==> src/rtl/note_sequencer_if.sv <==
// ---------------------------------------------------------------------------
// note_sequencer_if
// Control and status bundle for the note sequencer.
//   note_in     [2:0] : note code to record (0 = rest, 1..7 = A..G)
//   load              : one-cycle pulse, record note_in
//   play              : one-cycle pulse, start playback
//   stop              : one-cycle pulse, abort playback
//   clear             : one-cycle pulse, empty the store
//   repeat_mode       : level, loop playback while high ('repeat' is a
//                       reserved word, hence the longer name)
//   note_out    [2:0] : note code to the tone generator, 0 = silent
//   playing           : high while a note or a gap is being played
//   count             : number of stored notes
//   full              : high when count == DEPTH
// Modports: master drives the controls, slave is the sequencer itself.
// ---------------------------------------------------------------------------
interface note_sequencer_if #(
  parameter int DEPTH = 16
);
  localparam int CW = $clog2(DEPTH) + 1;

  logic [2:0]    note_in;
  logic          load;
  logic          play;
  logic          stop;
  logic          clear;
  logic          repeat_mode;
  logic [2:0]    note_out;
  logic          playing;
  logic [CW-1:0] count;
  logic          full;

  modport master (
    output note_in, load, play, stop, clear, repeat_mode,
    input  note_out, playing, count, full
  );

  modport slave (
    input  note_in, load, play, stop, clear, repeat_mode,
    output note_out, playing, count, full
  );
endinterface

==> src/rtl/note_sequencer.sv <==
// ---------------------------------------------------------------------------
// note_sequencer
// Records up to DEPTH note codes and plays them back in order, each note
// held for NOTE_TICKS cycles followed by GAP_TICKS cycles of silence,
// optionally looping while repeat_mode is high.
// Ports:
//   CLOCK_50 : clock, all state updates on the rising edge
//   reset    : synchronous, active-high reset
//   bus      : note_sequencer_if.slave (controls in, note/status out)
// Event priority in a cycle: reset > stop > play > clear > load.
// ---------------------------------------------------------------------------
module note_sequencer #(
  parameter int DEPTH      = 16,
  parameter int NOTE_TICKS = 12500000,
  parameter int GAP_TICKS  = 2500000
) (
  input logic              CLOCK_50,
  input logic              reset,
  note_sequencer_if.slave  bus
);
  localparam int              AW         = $clog2(DEPTH);
  localparam int              CW         = AW + 1;
  localparam logic [31:0]     NOTE_LAST  = 32'(NOTE_TICKS - 1);
  localparam logic [31:0]     GAP_LAST   = 32'(GAP_TICKS - 1);
  localparam logic [CW-1:0]   FULL_COUNT = CW'(DEPTH);
  localparam bit              HAS_GAP    = (GAP_TICKS != 0);

  typedef enum logic [1:0] {
    IDLE,
    PLAY_NOTE,
    PLAY_GAP
  } state_t;

  state_t        r_state;
  logic [2:0]    r_store [DEPTH];
  logic [CW-1:0] r_count;
  logic [AW-1:0] r_idx;
  logic [31:0]   r_timer;
  logic [2:0]    r_note_out;
  logic          r_playing;
  logic          r_full;

  logic          w_last;
  logic [AW-1:0] w_next_idx;
  logic [AW-1:0] w_write_idx;
  logic          w_advance;

  // Read index sits on the final stored note (only meaningful when count > 0).
  assign w_last      = ({1'b0, r_idx} == (r_count - CW'(1)));
  assign w_next_idx  = r_idx + AW'(1);
  assign w_write_idx = r_count[AW-1:0];

  // End of the silence after a note; with no gap configured the decision
  // moves to the last cycle of the note itself.
  assign w_advance = ((r_state == PLAY_GAP) && (r_timer == GAP_LAST)) ||
                     ((r_state == PLAY_NOTE) && (r_timer == NOTE_LAST) && !HAS_GAP);

  // NOTE: sequential state uses non-blocking (<=) assignments so every
  // register samples the pre-edge values of the others, like real flops.
  always_ff @(posedge CLOCK_50) begin
    if (reset) begin
      // NOTE: the note store is deliberately left out of reset; count = 0
      // guarantees stale slots are never read before being rewritten.
      r_state    <= IDLE;
      r_count    <= '0;
      r_idx      <= '0;
      r_timer    <= '0;
      r_note_out <= '0;
      r_playing  <= 1'b0;
      r_full     <= 1'b0;
    end else if ((r_state != IDLE) && bus.stop) begin
      r_state    <= IDLE;
      r_idx      <= '0;
      r_timer    <= '0;
      r_note_out <= '0;
      r_playing  <= 1'b0;
    end else if (w_advance) begin
      r_timer <= '0;
      if (!w_last) begin
        r_idx      <= w_next_idx;
        r_note_out <= r_store[w_next_idx];
        r_state    <= PLAY_NOTE;
      end else if (bus.repeat_mode) begin
        r_idx      <= '0;
        r_note_out <= r_store[0];
        r_state    <= PLAY_NOTE;
      end else begin
        r_idx      <= '0;
        r_note_out <= '0;
        r_playing  <= 1'b0;
        r_state    <= IDLE;
      end
    end else begin
      case (r_state)
        IDLE: begin
          if (bus.play && (r_count != '0)) begin
            r_state    <= PLAY_NOTE;
            r_idx      <= '0;
            r_timer    <= '0;
            r_note_out <= r_store[0];
            r_playing  <= 1'b1;
          end else if (bus.clear) begin
            r_count <= '0;
            r_full  <= 1'b0;
          end else if (bus.load && !r_full) begin
            r_store[w_write_idx] <= bus.note_in;
            r_count              <= r_count + CW'(1);
            r_full               <= ((r_count + CW'(1)) == FULL_COUNT);
          end
        end
        PLAY_NOTE: begin
          // Only reached with a gap configured; the no-gap end is w_advance.
          if (r_timer == NOTE_LAST) begin
            r_state    <= PLAY_GAP;
            r_timer    <= '0;
            r_note_out <= '0;
          end else begin
            r_timer <= r_timer + 32'd1;
          end
        end
        PLAY_GAP: begin
          r_timer <= r_timer + 32'd1;
        end
        default: begin
          r_state    <= IDLE;
          r_note_out <= '0;
          r_playing  <= 1'b0;
        end
      endcase
    end
  end

  assign bus.note_out = r_note_out;
  assign bus.playing  = r_playing;
  assign bus.count    = r_count;
  assign bus.full     = r_full;

endmodule

==> src/flat_wrapper.sv <==
// flat-port wrapper written by rule: the top's interface ports become plain ports
module note_sequencer_flat 
#(
  parameter int DEPTH      = 16,
  parameter int NOTE_TICKS = 12500000,
  parameter int GAP_TICKS  = 2500000
)
  (CLOCK_50, reset, bus_note_in, bus_load, bus_play, bus_stop, bus_clear, bus_repeat_mode, bus_note_out, bus_playing, bus_count, bus_full);
  note_sequencer_if #(.DEPTH(DEPTH)) bus_i ();
  input logic CLOCK_50;
  input logic reset;
  input wire logic [$bits(bus_i.note_in)-1:0] bus_note_in;
  input wire logic [$bits(bus_i.load)-1:0] bus_load;
  input wire logic [$bits(bus_i.play)-1:0] bus_play;
  input wire logic [$bits(bus_i.stop)-1:0] bus_stop;
  input wire logic [$bits(bus_i.clear)-1:0] bus_clear;
  input wire logic [$bits(bus_i.repeat_mode)-1:0] bus_repeat_mode;
  output wire logic [$bits(bus_i.note_out)-1:0] bus_note_out;
  output wire logic [$bits(bus_i.playing)-1:0] bus_playing;
  output wire logic [$bits(bus_i.count)-1:0] bus_count;
  output wire logic [$bits(bus_i.full)-1:0] bus_full;
  assign bus_i.note_in = bus_note_in;
  assign bus_i.load = bus_load;
  assign bus_i.play = bus_play;
  assign bus_i.stop = bus_stop;
  assign bus_i.clear = bus_clear;
  assign bus_i.repeat_mode = bus_repeat_mode;
  assign bus_note_out = bus_i.note_out;
  assign bus_playing = bus_i.playing;
  assign bus_count = bus_i.count;
  assign bus_full = bus_i.full;
  note_sequencer #(.DEPTH(DEPTH), .NOTE_TICKS(NOTE_TICKS), .GAP_TICKS(GAP_TICKS)) u_core (.CLOCK_50(CLOCK_50), .reset(reset), .bus(bus_i));
endmodule
==> config.mk <==
export PLATFORM = ihp-sg13g2
export DESIGN_NAME = note_sequencer_flat
export DESIGN_NICKNAME = d
export VERILOG_FILES = /design/src/rtl/note_sequencer_if.sv /design/src/rtl/note_sequencer.sv /design/src/flat_wrapper.sv
export SDC_FILE = /design/constraint.sdc
export NUM_CORES = 1
export LEC_CHECK = 0
export ABC_AREA = 1
export BUFFER_PORTS_ARGS = -buffer_cell sg13g2_buf_2
export CORE_ASPECT_RATIO = 1.1
export CORE_MARGIN = 22
export CORE_UTILIZATION = 40
export DETAILED_ROUTE_END_ITERATION = 6
export GPL_ROUTABILITY_DRIVEN = 0
export SYNTH_ARGS = -nofsm -noshare
export SYNTH_HDL_FRONTEND = slang
export SYNTH_SLANG_ARGS = --single-unit
==> constraint.sdc <==
create_clock -name CLOCK_50 -period 1.55 [get_ports CLOCK_50]
set_clock_uncertainty 0.15 [all_clocks]
set_input_delay 0.0775 -clock CLOCK_50 [delete_from_list [all_inputs] [get_ports CLOCK_50]]
set_output_delay 0.0775 -clock CLOCK_50 [all_outputs]
set_load 0.005 [all_outputs]
# Yosys cells after proc, flatten, opt, wreduce, memory -nomap -nowiden
# Memories as Yosys holds them, arrays and structs flattened.
# Index checks and enable logic that the tools add are counted.
[op_classes] addsub=4 eq_ne=13 mux=36 n_bitwise=3 reduce_logical=20
[ops] cell="32-bit case mux with 3 select lines" n=1
[ops] cell="32-bit 2-to-1 mux" n=2
[ops] cell="32-bit by 1-bit adder with 32-bit output, second input constant" n=1
[ops] cell="32-bit by 22-bit == test with 1-bit output, second input constant" n=1
[ops] cell="32-bit by 24-bit == test with 1-bit output, second input constant" n=1
[ops] cell="4-bit 2-to-1 mux" n=4
[ops] cell="1-bit 2-to-1 mux" n=15
[ops] cell="3-bit 2-to-1 mux" n=5
[ops] cell="5-bit 2-to-1 mux" n=2
[ops] cell="3-bit case mux with 3 select lines" n=1
[ops] cell="2-bit 2-to-1 mux" n=4
[ops] cell="2-bit by 1-bit != test with 1-bit output, second input constant" n=4
[ops] cell="2-bit nonzero test" n=4
[ops] cell="2-bit case mux with 3 select lines" n=1
[ops] cell="5-bit by 1-bit adder with 5-bit output, second input constant" n=1
[ops] cell="4-bit by 5-bit == test with 1-bit output" n=1
[ops] cell="5-bit == test, second input constant" n=1
[ops] cell="5-bit AND reduction" n=1
[ops] cell="5-bit nonzero test" n=1
[ops] cell="5-bit by 1-bit subtractor with 5-bit output, second input constant" n=1
[ops] cell="4-bit by 1-bit adder with 4-bit output, second input constant" n=1
[ops] cell="1-bit logical AND" n=4
[ops] cell="2-bit AND reduction" n=2
[ops] cell="4-bit AND reduction" n=1
[ops] cell="other kinds (13)" n=16
[totals] register_bits=48 ramBits=48 input_bits=10 output_inout_bits=10 elab_cells=84 memories=1
[mem_list] name="u_core.r_store" depth=16 width=3 rd=2 rd_clocked_by_memory_dff=0 wr=1 line="note_sequencer.sv:35" text="logic [2:0] r_store [DEPTH];"

# Logic depth before layout (Yosys ltp)
[depth] depth_word=10 depth_mapped=15 ltp_nobuf=14

# Worst setup path after synthesis
# OpenSTA, ideal clock, no wires.
[synth_path] path_kind="register -> register" from="reg u_core.r_timer[0]" to="reg u_core.r_timer[31]" setup_ns=0.119 t_arrival_ns=1.349 required_time_ns=1.281 slack_ns=-0.069 stages_incl_launch_ff=12 n_path_buf=0 synth_period_minus_slack_ns=1.619 cell_sequence="dfrbpq_1 -> nand2_2 -> nor2_2 -> nand2_2 -> nor2_2 -> nand4_1 -> nor3_2 -> nand4_1 -> nor3_2 -> nand3_1 -> nand2b_2 -> nor2b_2"
[synth_between] elab_chain_len=3 elab_cells_between_ends=7 classes_between="1 x add/sub; 2 x eq/ne; 2 x mux; 2 x reduce/logical"
[synth_rtl] element="start: declaration" line="note_sequencer.sv:38" text="logic [31:0] r_timer;"
[synth_rtl] element="start signal: assignment" line="note_sequencer.sv:118" text="r_timer <= r_timer + 32'd1;"
[synth_rtl] element="start signal: assignment" line="note_sequencer.sv:122" text="r_timer <= r_timer + 32'd1;"
[synth_rtl] element="32-bit by 1-bit adder with 32-bit output, or another cell as far along" line="note_sequencer.sv:118, note_sequencer.sv:122"
[synth_rtl] element="32-bit 2-to-1 mux / 1-bit logical AND (equally long branches)" line="note_sequencer.sv:113, note_sequencer.sv:55"
[synth_rtl] element="32-bit case mux with 3 select lines / 3-bit OR reduction (equally long branches)"
# Several ways; a longest one is shown, not always the timed one.
# A chain may end at the register's enable or synchronous reset.

# Worst setup path after layout
[layout_path] from="reg u_core.r_timer[1]" to="reg u_core.r_timer[19]"
# Same word-level chain as after synthesis.

==> results_dict.tcl <==
set metrics [dict create \
    outcome "finished, violations left" \
    violations "fanout limit, setup timing" \
    grt_util_metal4 0.00456 \
    cp.arrival_ps 1730 \
    drt-total-wl_um 19500 \
    grt_remaining_overflow 0 \
    cts.sinks 96 \
    first_iter_violations 351 \
    period_needed_ps 1720 \
    die_h_um 202 \
    cts.path.max_buffers 2 \
    drive_gt1_frac 0.197 \
    cts_root_buf "buf_8" \
    grtUsageTotal 0.0689 \
    port_buffers 19 \
    clkLatencyLatePin_ps 300 \
    share_seq_of_total_power 0.505 \
    hold_viol 0 \
    die_w_um 188 \
    setup_viol 38 \
    core_um2 22200 \
    worstPathCellList "nand2_2 -> nor2_2 -> inv_2 -> nor2_2 -> nand3_1 -> nor3_2 -> nand2_2 -> nor2_2 -> nand2_2 -> nor3_2 -> nand2_2 -> nor2_2 -> nor2_1 -> nor3_1" \
    report.final.slew_viol_count 0 \
    final_common_cell "buf_1" \
    required_ps 1560 \
    critPathMaxStageDelay_ps 190 \
    drt_pass1_iterations 5 \
    h-tree-depth 4 \
    final_cell_mix "buf_1, tiehi, dfrbpq_1" \
    dp_slack_ps -160 \
    intPower_mw 5.81 \
    p_leak_nw 673 \
    crit_path_start_kind "flop" \
    dr_total_vias 5081 \
    io_pins 20 \
    placed_cell_area_um2 10700 \
    power_density_nw_per_um2 595 \
    hold_ws_ps 48.1 \
    switchingPower_mw 1.58 \
    crit_fanout 4 \
    max-slew-margin-rel 0.864 \
    metal2_usage 0.191 \
    viasPerCell 5.61 \
    maxCapViolCount 0 \
    drv_fanout 1 \
    worstSetupPathType "flop to flop" \
    vdd.ir_drop.worst_mv 11.8 \
    yosysSeqAreaShare 0.517 \
    ys_ff_latch 96 \
    cp-end-kind "flop" \
    start_util 0.409 \
    clock.fmax_ghz 0.581 \
    cts_buffers 17 \
    drtAntennaViolNets 0 \
    rows 41 \
    synthFlopType "dfrbpq_1" \
    antenna_cells 0 \
    pwr-share-clk 0.329 \
    crit_path_top_delay_cell "dfrbpq_2" \
    die_area_um2 37900 \
    drc 0 \
    tightestPinTransition_ps 342 \
    fin_area_um2 12400 \
    wl_per_cell_um 21.5 \
    p_comb_frac 0.165 \
    rsz0062_at_grt "yes" \
    period_share 1.11 \
    dpl.cell_count 823 \
    syn_area_per_cell_um2 14.9 \
    synth.distinct_cells 32 \
    cts_tree "done" \
    tns_ps -2630 \
    grt_pass1_vias 4969 \
    total_power_mw 7.39 \
    setup_ws_ps -173 \
    syn_inst 611 \
    p_sw_frac 0.214 \
    hold_path_depth 4 \
    post-dp-hpwl_um 14500 \
    hold_class "primary input to flop" \
    fin_cells 905 \
    final_core_util 0.559 \
    grt_pass1_wl_um 30800 \
    busiest_layer "Metal2" \
    reg2regPathDepth 14 \
    fin_nets 902 \
    yosysWarningCount 1 \
    antenna_found_initial 0 \
    tap_cells 0 \
    use_metal3 0.0921 \
    clkTransAtPathRegs_ps 30 \
    syn-cell-area_um2 9090 \
    grt_max_degree 17 \
    syn2layout_area_growth_pct 36.8 \
]
==> final timing paths <==
kind | start | endpoint | slack [ps]
setup reg to reg | u_core.r_timer[1] | u_core.r_timer[19] | -170
hold / removal | bus_note_in[1] | u_core.r_store[1][1] | 50
hold reg to reg | u_core.r_store[3][0] | u_core.r_store[3][0] | 140
setup / recovery | u_core.r_timer[1] | u_core.r_timer[19] | -170
==> critical path, delay by kind of cell (launching register included) <==
family / cells / cell delay [ps]
buffers and inverters: 1 / 50
flip-flops: 1 / 190
AND/OR/NAND/NOR: 13 / 1210
==> what timing repair did <==
item	CTS	global route
hold endpoints to repair	12	1
gates resized for setup	37	50
setup buffers	33	19
hold buffers	4	1
pin swaps	19	23
endpoints found under the setup margin	87	92
==> kinds of logic after synthesis <==
group	after synthesis	synth area share
AO/OA/AOI/OAI	127	0.137
XOR/XNOR	7	0.0112
buffers and inverters	80	0.0541
flip-flops	96	0.517
other	1	0.000798
AND/OR/NAND/NOR	300	0.279
==> layer usage <==
layer / vias up / wire length, um / share of wire
Metal4: 0 / 1210 / 0.062
Metal5: - / 0 / 0
Metal1: 2616 / - / -
Metal3: 180 / 7080 / 0.36
Metal2: 2285 / 11200 / 0.57
==> sequential cells by signal, summed over array words and instances, names as in the netlist <==
name / count
u_core.r_store: 48
u_core.r_timer: 32
u_core.r_state: 2
u_core.bus.playing: 1
u_core.bus.count: 5
u_core.bus.full: 1
u_core.r_idx: 4
u_core.bus.note_out: 3
==> final cells by class <==
| class | instances | area [um2] |
|---|---|---|
| tie | 96 | 697 |
| sequential | 96 | 4710 |
| multi-input combinational | 434 | 4170 |
| fill | 1256 | 9810 |
| timing repair buffer | 181 | 1610 |
| clock buffer | 32 | 858 |
| inverter | 66 | 390 |
==> Yosys cell counts (10+ instances only) <==
| cell | n | area (um2) |
|---|---|---|
| a21oi_1 | 22 | 200 |
| a22oi_1 | 26 | 282 |
| buf_1 | 10 | 72.6 |
| dfrbpq_1 | 96 | 4700 |
| inv_1 | 64 | 348 |
| nand2_1 | 118 | 856 |
| nand3_1 | 27 | 245 |
| nand4_1 | 15 | 163 |
| nor2_1 | 60 | 435 |
| nor2_2 | 10 | 109 |
| nor3_1 | 22 | 200 |
| o21ai_1 | 69 | 626 |
==> power by group through the flow <==
stage	Clock, mW	Combinational, mW	Sequential, mW
final	2.44	1.22	3.74
after global routing	2.59	1.34	3.75
after CTS	2.48	1.10	3.74
after detailed placement	0	1.02	3.77
after global placement	0	0.994	3.77
after floorplan	0	0.626	3.75
(Power assumes the default switching activity.)
